File: config.mk
export PLATFORM = ihp-sg13g2
export DESIGN_NAME = ram_arbiter_flat
export DESIGN_NICKNAME = d
export VERILOG_FILES = /design/src/rtl/cpu_types_pkg.sv /design/src/rtl/ram_arbiter_if.sv /design/src/rtl/ram_arbiter.sv /design/src/flat_wrapper.sv
export SDC_FILE = /design/constraint.sdc
export NUM_CORES = 1
export LEC_CHECK = 0
export ABC_AREA = 1
export ABC_CLOCK_PERIOD_IN_PS = 1770
export BUFFER_PORTS_ARGS = -buffer_cell sg13g2_buf_2
export CAP_MARGIN = 25
export CELL_PAD_IN_SITES_DETAIL_PLACEMENT = 1
export CELL_PAD_IN_SITES_GLOBAL_PLACEMENT = 1
export CORE_MARGIN = 20
export CORE_UTILIZATION = 19
export CTS_CLUSTER_DIAMETER = 80
export DETAILED_ROUTE_END_ITERATION = 8
export GPL_ROUTABILITY_DRIVEN = 0
export PLACE_DENSITY = 0.78
export SLEW_MARGIN = 10
export SYNTH_ARGS = -nofsm -noshare
export SYNTH_HDL_FRONTEND = slang
export SYNTH_SLANG_ARGS = --single-unit
File: constraint.sdc
create_clock -name CLK -period 1.77 [get_ports CLK]
set_clock_uncertainty 0.1 [all_clocks]
set_input_delay 0.177 -clock CLK [delete_from_list [all_inputs] [get_ports CLK]]
set_output_delay 0.177 -clock CLK [all_outputs]
set_load 0.01 [all_outputs]
File: src/rtl/cpu_types_pkg.sv
// rtl/cpu_types_pkg.sv - shared CPU/RAM type definitions
package cpu_types_pkg;

    typedef enum logic [1:0] {
        FREE   = 2'b00,
        BUSY   = 2'b01,
        ACCESS = 2'b10,
        ERROR  = 2'b11
    } ramstate_t;

endpackage

File: src/rtl/ram_arbiter_if.sv
// rtl/ram_arbiter_if.sv - requester and RAM-port bundle for ram_arbiter
interface ram_arbiter_if #(
    parameter int NREQ = 4
);

    logic [NREQ-1:0]        req;
    logic [NREQ-1:0]        wen;
    logic [NREQ-1:0]        blk;
    logic [NREQ-1:0][31:0]  addr;
    logic [NREQ-1:0][31:0]  wdata;
    logic [NREQ-1:0]        rwait;
    logic [NREQ-1:0]        grant;
    logic                   rbeat;
    logic [31:0]            rdata;
    logic                   ramREN;
    logic                   ramWEN;
    logic [31:0]            ramaddr;
    logic [31:0]            ramstore;
    logic [31:0]            ramload;
    cpu_types_pkg::ramstate_t ramstate;

    modport master (
        output req, wen, blk, addr, wdata, ramload, ramstate,
        input  rwait, grant, rbeat, rdata, ramREN, ramWEN, ramaddr, ramstore
    );

    modport slave (
        input  req, wen, blk, addr, wdata, ramload, ramstate,
        output rwait, grant, rbeat, rdata, ramREN, ramWEN, ramaddr, ramstore
    );

endinterface

File: src/rtl/ram_arbiter.sv
// rtl/ram_arbiter.sv - round-robin arbiter sharing one RAM port between NREQ requesters
module ram_arbiter #(
    parameter int NREQ = 4
) (
    input  logic          CLK,
    input  logic          nRST,
    ram_arbiter_if.slave  bus
);

    import cpu_types_pkg::*;

    localparam int IW = $clog2(NREQ);

    localparam logic [1:0] IDLE  = 2'd0;
    localparam logic [1:0] BEAT0 = 2'd1;
    localparam logic [1:0] BEAT1 = 2'd2;

    localparam logic [IW-1:0] LAST_RST = IW'(NREQ - 1);

    logic [1:0]    state;
    logic [IW-1:0] owner;
    logic [IW-1:0] last;
    logic [IW-1:0] winner;
    logic [IW-1:0] idx;
    logic          any_req;
    logic          active;
    logic          live;
    logic          done;
    logic [31:0]   base;

    // Search begins just past the previous owner so it ranks last next round.
    always_comb begin
        winner  = last;
        any_req = 1'b0;
        idx     = '0;
        for (int i = 1; i <= NREQ; i++) begin
            idx = IW'((int'(last) + i) % NREQ);
            if (!any_req && bus.req[idx]) begin
                any_req = 1'b1;
                winner  = idx;
            end
        end
    end

    always_comb begin
        active = (state == BEAT0) || (state == BEAT1);
        live   = active && bus.req[owner];
        done   = live && (bus.ramstate == ACCESS);
        base   = {bus.addr[owner][31:2], 2'b00};
    end

    assign bus.rdata = bus.ramload;

    // A dropped owner request kills the RAM enables in the same cycle.
    always_comb begin
        bus.grant    = '0;
        bus.rwait    = '1;
        bus.ramREN   = 1'b0;
        bus.ramWEN   = 1'b0;
        bus.ramaddr  = 32'h0;
        bus.ramstore = 32'h0;
        bus.rbeat    = (state == BEAT1);
        if (active) begin
            bus.grant[owner] = 1'b1;
            bus.ramaddr      = (state == BEAT1) ? base + 32'd4 : base;
            bus.ramstore     = bus.wdata[owner];
        end
        if (live) begin
            bus.ramREN = ~bus.wen[owner];
            bus.ramWEN = bus.wen[owner];
        end
        if (done) begin
            bus.rwait[owner] = 1'b0;
        end
    end

    always_ff @(posedge CLK or negedge nRST) begin
        if (!nRST) begin
            state <= IDLE;
            owner <= '0;
            last  <= LAST_RST;
        end else begin
            case (state)
                IDLE: begin
                    if (any_req) begin
                        owner <= winner;
                        state <= BEAT0;
                    end
                end
                BEAT0: begin
                    if (!bus.req[owner]) begin
                        state <= IDLE;
                        last  <= owner;
                    end else if (done) begin
                        if (bus.blk[owner]) begin
                            state <= BEAT1;
                        end else begin
                            state <= IDLE;
                            last  <= owner;
                        end
                    end
                end
                BEAT1: begin
                    if (!bus.req[owner] || done) begin
                        state <= IDLE;
                        last  <= owner;
                    end
                end
                default: state <= IDLE;
            endcase
        end
    end

endmodule

File: src/flat_wrapper.sv
// flat-port wrapper written by rule: the top's interface ports become plain ports
module ram_arbiter_flat import cpu_types_pkg::*;
#(
    parameter int NREQ = 4
)
  (CLK, nRST, bus_req, bus_wen, bus_blk, bus_addr, bus_wdata, bus_ramload, bus_ramstate, bus_rwait, bus_grant, bus_rbeat, bus_rdata, bus_ramREN, bus_ramWEN, bus_ramaddr, bus_ramstore);
  ram_arbiter_if #(.NREQ(NREQ)) bus_i ();
  input  logic CLK;
  input  logic nRST;
  input wire logic [$bits(bus_i.req)-1:0] bus_req;
  input wire logic [$bits(bus_i.wen)-1:0] bus_wen;
  input wire logic [$bits(bus_i.blk)-1:0] bus_blk;
  input wire logic [$bits(bus_i.addr)-1:0] bus_addr;
  input wire logic [$bits(bus_i.wdata)-1:0] bus_wdata;
  input wire logic [$bits(bus_i.ramload)-1:0] bus_ramload;
  input wire logic [$bits(bus_i.ramstate)-1:0] bus_ramstate;
  output wire logic [$bits(bus_i.rwait)-1:0] bus_rwait;
  output wire logic [$bits(bus_i.grant)-1:0] bus_grant;
  output wire logic [$bits(bus_i.rbeat)-1:0] bus_rbeat;
  output wire logic [$bits(bus_i.rdata)-1:0] bus_rdata;
  output wire logic [$bits(bus_i.ramREN)-1:0] bus_ramREN;
  output wire logic [$bits(bus_i.ramWEN)-1:0] bus_ramWEN;
  output wire logic [$bits(bus_i.ramaddr)-1:0] bus_ramaddr;
  output wire logic [$bits(bus_i.ramstore)-1:0] bus_ramstore;
  assign bus_i.req = bus_req;
  assign bus_i.wen = bus_wen;
  assign bus_i.blk = bus_blk;
  assign bus_i.addr = bus_addr;
  assign bus_i.wdata = bus_wdata;
  assign bus_i.ramload = bus_ramload;
  assign bus_i.ramstate = bus_ramstate;
  assign bus_rwait = bus_i.rwait;
  assign bus_grant = bus_i.grant;
  assign bus_rbeat = bus_i.rbeat;
  assign bus_rdata = bus_i.rdata;
  assign bus_ramREN = bus_i.ramREN;
  assign bus_ramWEN = bus_i.ramWEN;
  assign bus_ramaddr = bus_i.ramaddr;
  assign bus_ramstore = bus_i.ramstore;
  ram_arbiter #(.NREQ(NREQ)) u_core (.CLK(CLK), .nRST(nRST), .bus(bus_i));
endmodule
==> impl_metrics.py, run 1 <==
metrics = {
    "pwr": {
        "p_per_area_nw_per_um2": 631,
        "leakagePower_nw": 917,
        "ir_drop_v": 0.00873,
    },
    "route": {
        "post_drt_wl_per_cell_um": 32.6,
        "wirelength_um": 31100,
        "dr_total_vias": 5279,
        "wl_metal3_um": 11600,
        "drtAntennaViolNets": 0,
        "dr.pass1.iters": 4,
        "wl_metal4_um": 1240,
        "drc_errors": 0,
        "via_per_inst": 5.53,
        "wl_metal2_um": 18200,
        "drtIter0Drc": 303,
    },
    "setup_path": {
        "reg2reg_depth": 13,
        "crit_path_max_fanout": 8,
        "crit_path_start_kind": "register",
        "crit_path_end_kind": "primary output",
        "cp_data_arrival_time_ps": 1850,
        "crit_type": "register to primary output",
        "crit_required_ps": 1490,
    },
    "synthesis": {
        "synth_warnings": 1,
        "synthFlopType": "dfrbpq_1",
        "ys_seq_area_share_pct": 6.05,
        "netlist-cell-type-count": 30,
        "synthCells": 525,
        "ys_ff_latch": 6,
        "postSynthAreaPerCell_um2": 9.26,
        "syn_area_um2": 4860,
    },
    "sta": {
        "setup_violations": 22,
        "drv_fanout": 0,
        "tns_ps": -5940,
        "period_share_pct": 120,
        "finalHoldViolations": 0,
        "fin_ws_ps": -355,
        "finalMaxSlewViolations": 0,
        "worst_pin_slew_ps": 242,
        "fin_crit_ps": 2130,
        "max_freq_ghz": 0.470,
        "rsz0062_at_grt": "yes",
        "slew_headroom_pct": 90.3,
    },
    "placed_design": {
        "dp_cells": 933,
        "postPlaceCellArea_um2": 8570,
        "numPortBuffers": 336,
        "place_hpwl_um": 28000,
    },
    "finish": {
        "finish.utilization_pct": 37.2,
        "finalNetCount": 1259,
        "layout_commonest_cell": "buf_2",
        "final_cell_count_no_fill": 954,
        "antenna_cells": 0,
        "syn2layout_area_growth_pct": 88.9,
        "mostFrequentLayoutCells": "buf_2, buf_1, a22oi_1",
        "drive_gt1_share_pct": 48.0,
        "design_area_um2": 9180,
    },
    "hold_path": {
        "min_path_type": "input pin to async pin",
    },
    "clock_tree": {
        "cts_made_buffers": 3,
        "hold_buffers": 0,
        "clock-sinks": 6,
        "clockRootBuffer": "buf_8",
        "clock_latency_ps": 120,
        "htree_levels": 1,
        "clkTransAtPathRegs_ps": 20,
        "cts_tree": "built",
        "cts_buffer_depth": 2,
    },
    "floorplanning": {
        "taps": 0,
        "start_util_pct": 19.7,
        "dieArea_um2": 40000,
        "core_area_um2": 24700,
        "rows": 41,
        "die_x_um": 200,
        "die_h_um": 200,
        "io-pin-count": 411,
    },
    "run_status": {
        "status": "finished with violations",
        "violations": "negative setup slack",
    },
    "grt": {
        "grt_usage_pct": 9.72,
        "antenna_found_initial": 0,
        "grt_pass1_wl_um": 42700,
        "grt-ovfl-total": 0,
        "first_global_vias": 5485,
        "grt_max_degree": 9,
    },
    "flow_run": {
        "cap_violations": 0,
    },
}
registers in the layout, indices dropped and copies added (netlist names):
name / flops
u_core.owner: 2
u_core.last: 2
u_core.state: 2
where the power goes:
| group | switching, mW | total (mW) | internal (mW) |
|---|---|---|---|
| Clock | 0.0423 | 0.174 | 0.131 |
| Combinational | 2.91 | 5.27 | 2.37 |
| Sequential | 0.0517 | 0.348 | 0.296 |
| Total | 3.00 | 5.79 | 2.79 |
synth_stat cells (all sizes together) (2+ instances only):
| cell | number | area, µm² |
|---|---|---|
| nand2 | 84 | 635 |
| and2 | 8 | 72.6 |
| nor2 | 53 | 414 |
| nand3b | 2 | 25.4 |
| and3 | 2 | 25.4 |
| a221oi | 7 | 102 |
| nand4 | 5 | 54.4 |
| buf | 71 | 602 |
| o21ai | 24 | 218 |
| nor3 | 26 | 250 |
| a21oi | 42 | 381 |
| a22oi | 97 | 1050 |
| dfrbpq | 6 | 294 |
| nand3 | 18 | 163 |
| nor2b | 22 | 203 |
| inv | 52 | 288 |
final cells by class:
| type | instances | area (µm²) |
|---|---|---|
| clock buffer | 4 | 78.0 |
| fill | 2083 | 15500 |
| inverter | 52 | 301 |
| multi-input combinational | 395 | 3860 |
| sequential | 6 | 298 |
| tie | 2 | 14.5 |
| timing repair buffer | 495 | 4630 |
final timing paths:
path | start | to | slack, ps
max | u_core.owner[1] | bus_ramaddr[28] | -360
min | nRST | u_core.state[1] | 180
max reg2reg | u_core.owner[0] | u_core.last[0] | 180
min reg2reg | u_core.last[0] | u_core.last[0] | 250
max in group asynchronous | nRST | u_core.last[1] | 1360
min in group CLK | u_core.last[0] | u_core.last[0] | 250
metal layers:
| layer | vias up | part of all wire (%) | global-route usage [%] |
|---|---|---|---|
| Metal2 | 2485 | 59 | 26.5 |
| Metal3 | 128 | 37 | 13.6 |
| Metal4 | 0 | 4.0 | 0.291 |
| Metal5 | - | 0 | 0 |
| Metal1 | 2666 | - | - |
worst max-delay path, cell delays in order, from the launching register on:
cell and delay, ps:
dfrbpq_2 220, inv_4 40, nor2_2 100, buf_8 120
inv_1 60, o21ai_1 100, nor2_1 90, nor2_1 80
nand2_2 60, nor2_2 70, nand4_1 120, buf_2 110
nor3_2 90, buf_8 100, nand2_2 80, nor2_2 80
nor2b_1 60, nor2_2 60, buf_2 90
logic make-up (layout without fill, tap and decap cells):
group	count (synthesis)	after routing	share of synthesized area, %
XOR/XNOR	2	2	0.598
buffers and inverters	123	551	18.3
flip-flops	6	6	6.05
other	1	2	0.149
AO/OA/AOI/OAI	170	170	36.1
multiplexers	1	1	0.374
AND/OR/NAND/NOR	222	222	38.4
stage by stage:
step	power [mW]	setup slack, ps	hold WS, ps
final	5.79	-355	183
after floorplan	2.93	-89.4	174
after detailed placement	5.23	-354	245
after CTS	5.63	-363	184
after global routing	6.33	-505	190
after global placement	5.15	-263	236
timing repair:
action	CTS	global route
pin swaps	15	9
resized for setup	62	34
setup buffers	18	4
setup endpoints to repair	64	62
Note: power is estimated with default switching activity, not from simulation.
==> run 2: changes to the inputs <==
--- a/config.mk
+++ b/config.mk
@@ -6,7 +6,7 @@
 export NUM_CORES = 1
 export LEC_CHECK = 0
 export ABC_AREA = 1
-export ABC_CLOCK_PERIOD_IN_PS = 1770
+export ABC_CLOCK_PERIOD_IN_PS = 1900
 export BUFFER_PORTS_ARGS = -buffer_cell sg13g2_buf_2
 export CAP_MARGIN = 25
 export CELL_PAD_IN_SITES_DETAIL_PLACEMENT = 1
==> constraint.sdc (replaced) <==
create_clock -name CLK -period 1.9 [get_ports CLK]
set_clock_uncertainty 0.1 [all_clocks]
set_input_delay 0.19 -clock CLK [delete_from_list [all_inputs] [get_ports CLK]]
set_output_delay 0.19 -clock CLK [all_outputs]
set_load 0.01 [all_outputs]
==> run 2 against run 1 <==
- the run still ends with negative setup slack unresolved
- sequential share of layout area is essentially flat
- register-to-register slack worse by 70 ps
- largest power group unchanged
- utilization up 0.081 points
- cell area rose by 0.22%
- worst setup slack gained 61 ps
- first-iteration DRC count decreased by 27%
==> impl_metrics.py, run 2 (synthesis gave the netlist of run 1 again) <==
metrics = {
    "run_status": {
        "status": "finished with violations",
        "violations": "negative setup slack",
    },
    "placed_design": {
        "postPlaceCellArea_um2": 8430,
        "place_hpwl_um": 27200,
        "numPortBuffers": 336,
        "dp_cells": 925,
    },
    "hold_path": {
        "min_path_type": "input pin to async pin",
    },
    "pwr": {
        "intPower_mw": 2.44,
        "power.switching_mw": 2.76,
        "leakagePower_nw": 920,
        "swShare_pct": 53.1,
        "p_clk_share_pct": 2.9,
        "ir_drop_v": 0.0100,
        "seqPwrFrac_pct": 6.2,
        "comb_power_share_pct": 90.8,
        "p_per_area_nw_per_um2": 566,
    },
    "finish": {
        "syn2layout_area_growth_pct": 89.4,
        "final_cell_count_no_fill": 953,
        "finalNetCount": 1259,
        "drive_gt1_share_pct": 48.6,
        "mostFrequentLayoutCells": "buf_2, buf_1, a22oi_1",
        "reg_top3": "u_core.last x2, u_core.owner x2, u_core.state x2",
        "layout_commonest_cell": "buf_2",
        "finish.utilization_pct": 37.3,
        "design_area_um2": 9200,
        "antenna_cells": 0,
    },
    "sta": {
        "period_share_pct": 115,
        "max_freq_ghz": 0.456,
        "setup_violations": 30,
        "fin_ws_ps": -294,
        "hold-worst-slack_ps": 200,
        "finalHoldViolations": 0,
        "worst_pin_slew_ps": 371,
        "fin_crit_ps": 2190,
        "rsz0062_at_grt": "yes",
        "drv_fanout": 0,
        "slew_headroom_pct": 85.2,
        "finalMaxSlewViolations": 0,
    },
    "setup_path": {
        "path_common_cell": "nor2_2",
        "critPathTopFamily": "simple AND/OR/NAND/NOR gates",
        "r2r_slack_ps": 110,
        "crit_type": "register to primary output",
        "cp_data_arrival_time_ps": 1900,
        "rr_startpoint": "u_core.owner[1]",
        "cp_slowest_cell": "dfrbpq_2",
        "crit_chain": "buf_1 -> nor2_2 -> buf_8 -> buf_8 -> nand2_1 -> o21ai_1 -> nor2_2 -> nor2_2 -> nand2_1 -> nor2_2 -> nand4_1 -> buf_4 -> buf_8 -> buf_16 -> nor2_2 -> nand3b_1 -> a21oi_2 -> buf_2",
        "crit_required_ps": 1610,
        "rr_endpoint": "u_core.last[1]",
        "crit_path_end_kind": "primary output",
        "crit_path_max_fanout": 8,
        "crit_path_start_kind": "register",
        "cp.buffers_inverters": 7,
        "path_depth": 18,
        "reg2reg_depth": 10,
        "worst_path_largest_cell_delay_ps": 210,
    },
    "clock_tree": {
        "htree_levels": 1,
        "clockRootBuffer": "buf_8",
        "cts_tree": "built",
        "hold_buffers": 0,
        "clkTransAtPathRegs_ps": 20,
        "clock_latency_ps": 120,
        "cts_made_buffers": 3,
        "clock-sinks": 6,
        "cts_buffer_depth": 2,
    },
    "route": {
        "drtIter0Drc": 222,
        "via_per_inst": 5.53,
        "drc_errors": 0,
        "dr_total_vias": 5270,
        "wirelength_um": 30600,
        "post_drt_wl_per_cell_um": 32.1,
        "drtAntennaViolNets": 0,
        "dr.pass1.iters": 5,
    },
    "floorplanning": {
        "dieArea_um2": 40000,
        "die_h_um": 200,
        "start_util_pct": 19.7,
        "core_area_um2": 24700,
        "rows": 41,
        "taps": 0,
        "die_x_um": 200,
        "io-pin-count": 411,
    },
    "grt": {
        "antenna_found_initial": 0,
        "grt_max_degree": 9,
        "first_global_vias": 5393,
        "grt_usage_pct": 9.60,
        "grt_pass1_wl_um": 42200,
        "grt-ovfl-total": 0,
    },
    "flow_run": {
        "cap_violations": 0,
    },
}
run 2: what timing repair did:
item	CTS	global route
gates cloned	0	0
gates resized for setup	35	67
setup buffers	23	10
endpoints found under the setup margin	45	54
pin swaps	11	19
run 2: worst reg2reg max path: cells and delay by family (launching register included):
family / cells / stage delay [ps]
AO/OA/AOI/OAI: 2 / 150
AND/OR/NAND/NOR: 5 / 530
buffers and inverters: 3 / 650
flip-flops: 1 / 210
run 2: worst max path at each step:
stage / from / to / slack (ps)
6_report: u_core.owner[0] / bus_ramaddr[24] / -290
5_1_grt: u_core.owner[1] / bus_ramaddr[29] / -470
4_1_cts: u_core.owner[0] / bus_ramaddr[27] / -280
3_5_place_dp: u_core.owner[1] / bus_ramaddr[28] / -290
3_3_place_gp: u_core.owner[1] / bus_ramaddr[27] / -210
2_1_floorplan: u_core.owner[0] / bus_ramaddr[27] / 20
run 2: area by class of cell:
cell class                      instances  area, µm²
Clock buffer                            3       70.8
Sequential cell                         6        298
Timing Repair Buffer                  495       4610
Inverter                               52        305
Tie cell                                2       14.5
Fill cell                            2071      15500
Multi-Input combinational cell        395       3910
run 2: through the flow:
stage,setup TNS [ps],worst slack [ps],power (mW)
2_1_floorplan,0,24.7,2.66
3_3_place_gp,-2090,-206,4.64
3_5_place_dp,-3460,-290,4.74
4_1_cts,-5140,-284,5.06
5_1_grt,-11150,-467,5.72
6_report,-5120,-294,5.21
run 2: power groups by stage:
stage	Sequential [mW]	Clock [mW]	Combinational, mW
finish	0.325	0.153	4.73
global route	0.335	0.156	5.23
CTS	0.325	0.154	4.58
detailed placement	0.322	0	4.42
global placement	0.316	0	4.33
floorplan	0.302	0	2.36
run 2: per-layer routing:
metal	vias to the layer above	GRT usage [%]	routed length, µm
Metal5	-	0	0
Metal4	0	0.146	1420
Metal3	149	12.6	10900
Metal2	2454	27.4	18300
Metal1	2667	-	-
==> run 3: changes to the inputs <==
--- a/config.mk
+++ b/config.mk
@@ -16,7 +16,7 @@
 export CTS_CLUSTER_DIAMETER = 80
 export DETAILED_ROUTE_END_ITERATION = 8
 export GPL_ROUTABILITY_DRIVEN = 0
-export PLACE_DENSITY = 0.78
+export PLACE_DENSITY = 0.79
 export SLEW_MARGIN = 10
 export SYNTH_ARGS = -nofsm -noshare
 export SYNTH_HDL_FRONTEND = slang
==> run 3 against run 2 <==
- the run still ends with negative setup slack unresolved
- critical path type unchanged
- critical path depth fell by 1
- first-iteration DRC count rose by 17%
- fmax fell by 1.6%
- register-to-register slack improved by 20 ps
- cell count did not move
- utilization fell by 0.70 points
- power rose by 0.15%
- clock power barely moved
- cell area fell by 1.9%
- sequential power barely moved
- global-route usage rose by 0.059 points
- count of clock-buffer cells in the layout did not move
==> impl_metrics.py, run 3 (synthesis gave the netlist of run 1 again) <==
metrics = {
    "finish": {
        "antenna_cells": 0,
        "layout_commonest_cell": "buf_2",
        "mostFrequentLayoutCells": "buf_2, buf_1, a22oi_1",
        "syn2layout_area_growth_pct": 85.8,
        "reg_top3": "u_core.last x2, u_core.owner x2, u_core.state x2",
        "drive_gt1_share_pct": 47.7,
        "final_cell_count_no_fill": 953,
        "finalNetCount": 1259,
    },
    "route": {
        "dr_total_vias": 5268,
        "drtAntennaViolNets": 0,
        "wirelength_um": 30800,
        "dr.pass1.iters": 4,
        "via_per_inst": 5.53,
        "post_drt_wl_per_cell_um": 32.3,
        "drtIter0Drc": 259,
        "drc_errors": 0,
    },
    "sta": {
        "rsz0062_at_grt": "yes",
        "fin_ws_ps": -329,
        "drv_fanout": 0,
        "finalMaxSlewViolations": 0,
        "slew_headroom_pct": 89.8,
        "setup_violations": 24,
        "finalHoldViolations": 0,
        "period_share_pct": 117,
        "fin_crit_ps": 2230,
        "max_freq_ghz": 0.449,
        "tns_ps": -4950,
        "worst_pin_slew_ps": 255,
    },
    "setup_path": {
        "cp_data_arrival_time_ps": 1940,
        "crit_path_max_fanout": 6,
        "crit_type": "register to primary output",
        "crit_path_start_kind": "register",
        "crit_path_end_kind": "primary output",
        "r2r_slack_ps": 130,
        "reg2reg_depth": 11,
        "crit_required_ps": 1610,
    },
    "clock_tree": {
        "clock-sinks": 6,
        "htree_levels": 1,
        "cts_tree": "built",
        "cts_made_buffers": 3,
        "clkTransAtPathRegs_ps": 20,
        "clockRootBuffer": "buf_8",
        "hold_buffers": 0,
        "cts_buffer_depth": 2,
        "clock_latency_ps": 120,
    },
    "placed_design": {
        "numPortBuffers": 336,
        "place_hpwl_um": 27600,
        "dp_cells": 934,
    },
    "hold_path": {
        "min_path_type": "input pin to async pin",
    },
    "flow_run": {
        "cap_violations": 0,
    },
    "floorplanning": {
        "taps": 0,
        "die_x_um": 200,
        "die_h_um": 200,
        "core_area_um2": 24700,
        "io-pin-count": 411,
        "rows": 41,
        "dieArea_um2": 40000,
        "start_util_pct": 19.7,
    },
    "run_status": {
        "status": "finished with violations",
        "violations": "negative setup slack",
    },
    "grt": {
        "first_global_vias": 5519,
        "grt_max_degree": 9,
        "antenna_found_initial": 0,
        "grt_usage_pct": 9.66,
        "grt-ovfl-total": 0,
        "grt_pass1_wl_um": 42700,
    },
    "pwr": {
        "p_per_area_nw_per_um2": 577,
        "leakagePower_nw": 925,
        "p_total_mw": 5.21,
        "ir_drop_v": 0.00878,
    },
}
[run 3: cell types whose count changed in the layout (fill, tap and decap cells not counted), moves of 2 or more]
cell     previous run  this run
buf_16              2         0
nor2_1             31        34
nor2_2             22        19
buf_4              12         5
buf_8              15        13
buf_2             361       370
buf_1             108       110
a21oi_1            38        40
a21oi_2             4         2
[run 3: per-stage QoR]
step	setup WS, ps	utilization [%]	hold slack (ps)	instance area [µm²]
global route	-477	36.6	206	9030
floorplan	24.7	-	185	4870
global placement	-174	34.3	213	8470
CTS	-242	35.4	198	8740
detailed placement	-233	34.3	218	8470
finish	-329	36.6	203	9030
[run 3: worst paths after layout]
kind / start / endpoint
min reg2reg: u_core.state[0] / u_core.state[0]
min in group CLK: u_core.state[0] / u_core.state[0]
max in group asynchronous: nRST / u_core.last[1]
max: u_core.owner[0] / bus_ramaddr[24]
min: nRST / u_core.owner[0]
max reg2reg: u_core.owner[1] / u_core.last[1]
[run 3: final cells by class]
class	count	area, µm²
timing repair buffer	495	4460
fill	2087	15700
multi-input combinational	395	3880
clock buffer	3	70.8
sequential	6	298
inverter	52	298
tie	2	14.5
[run 3: timing repair]
action / in CTS / in global routing
setup buffers: 12 / 14
endpoints found under the setup margin: 60 / 57
gates resized for setup: 29 / 58
pin swaps: 9 / 14
[run 3: layer usage]
metal   share of wire [%]  track usage [%]  wire, µm  vias to the layer above
Metal3                 38             13.4     11600                      110
Metal4                3.3            0.235      1020                        0
Metal2                 59             26.6     18200                     2493
Metal1                  -                -         -                     2665
Metal5                  0                0         0                        -
[run 3: critical path: stages, from the launching register on]
cell	delay [ps]
dfrbpq_2	210
nor2_2	110
buf_8	110
nand2_2	40
nand2_1	40
nor2_2	40
nor2b_2	70
nand3_1	130
nor3_2	150
buf_1	110
nand4_1	110
buf_4	110
buf_1	80
buf_8	80
nor2_2	50
nand3b_1	150
a21oi_2	110
buf_2	100
[run 3: power by group]
| group | switching [mW] | internal [mW] |
|---|---|---|
| Combinational | 2.70 | 2.03 |
| Clock | 0.0377 | 0.116 |
| Sequential | 0.0475 | 0.276 |
| Total | 2.79 | 2.42 |
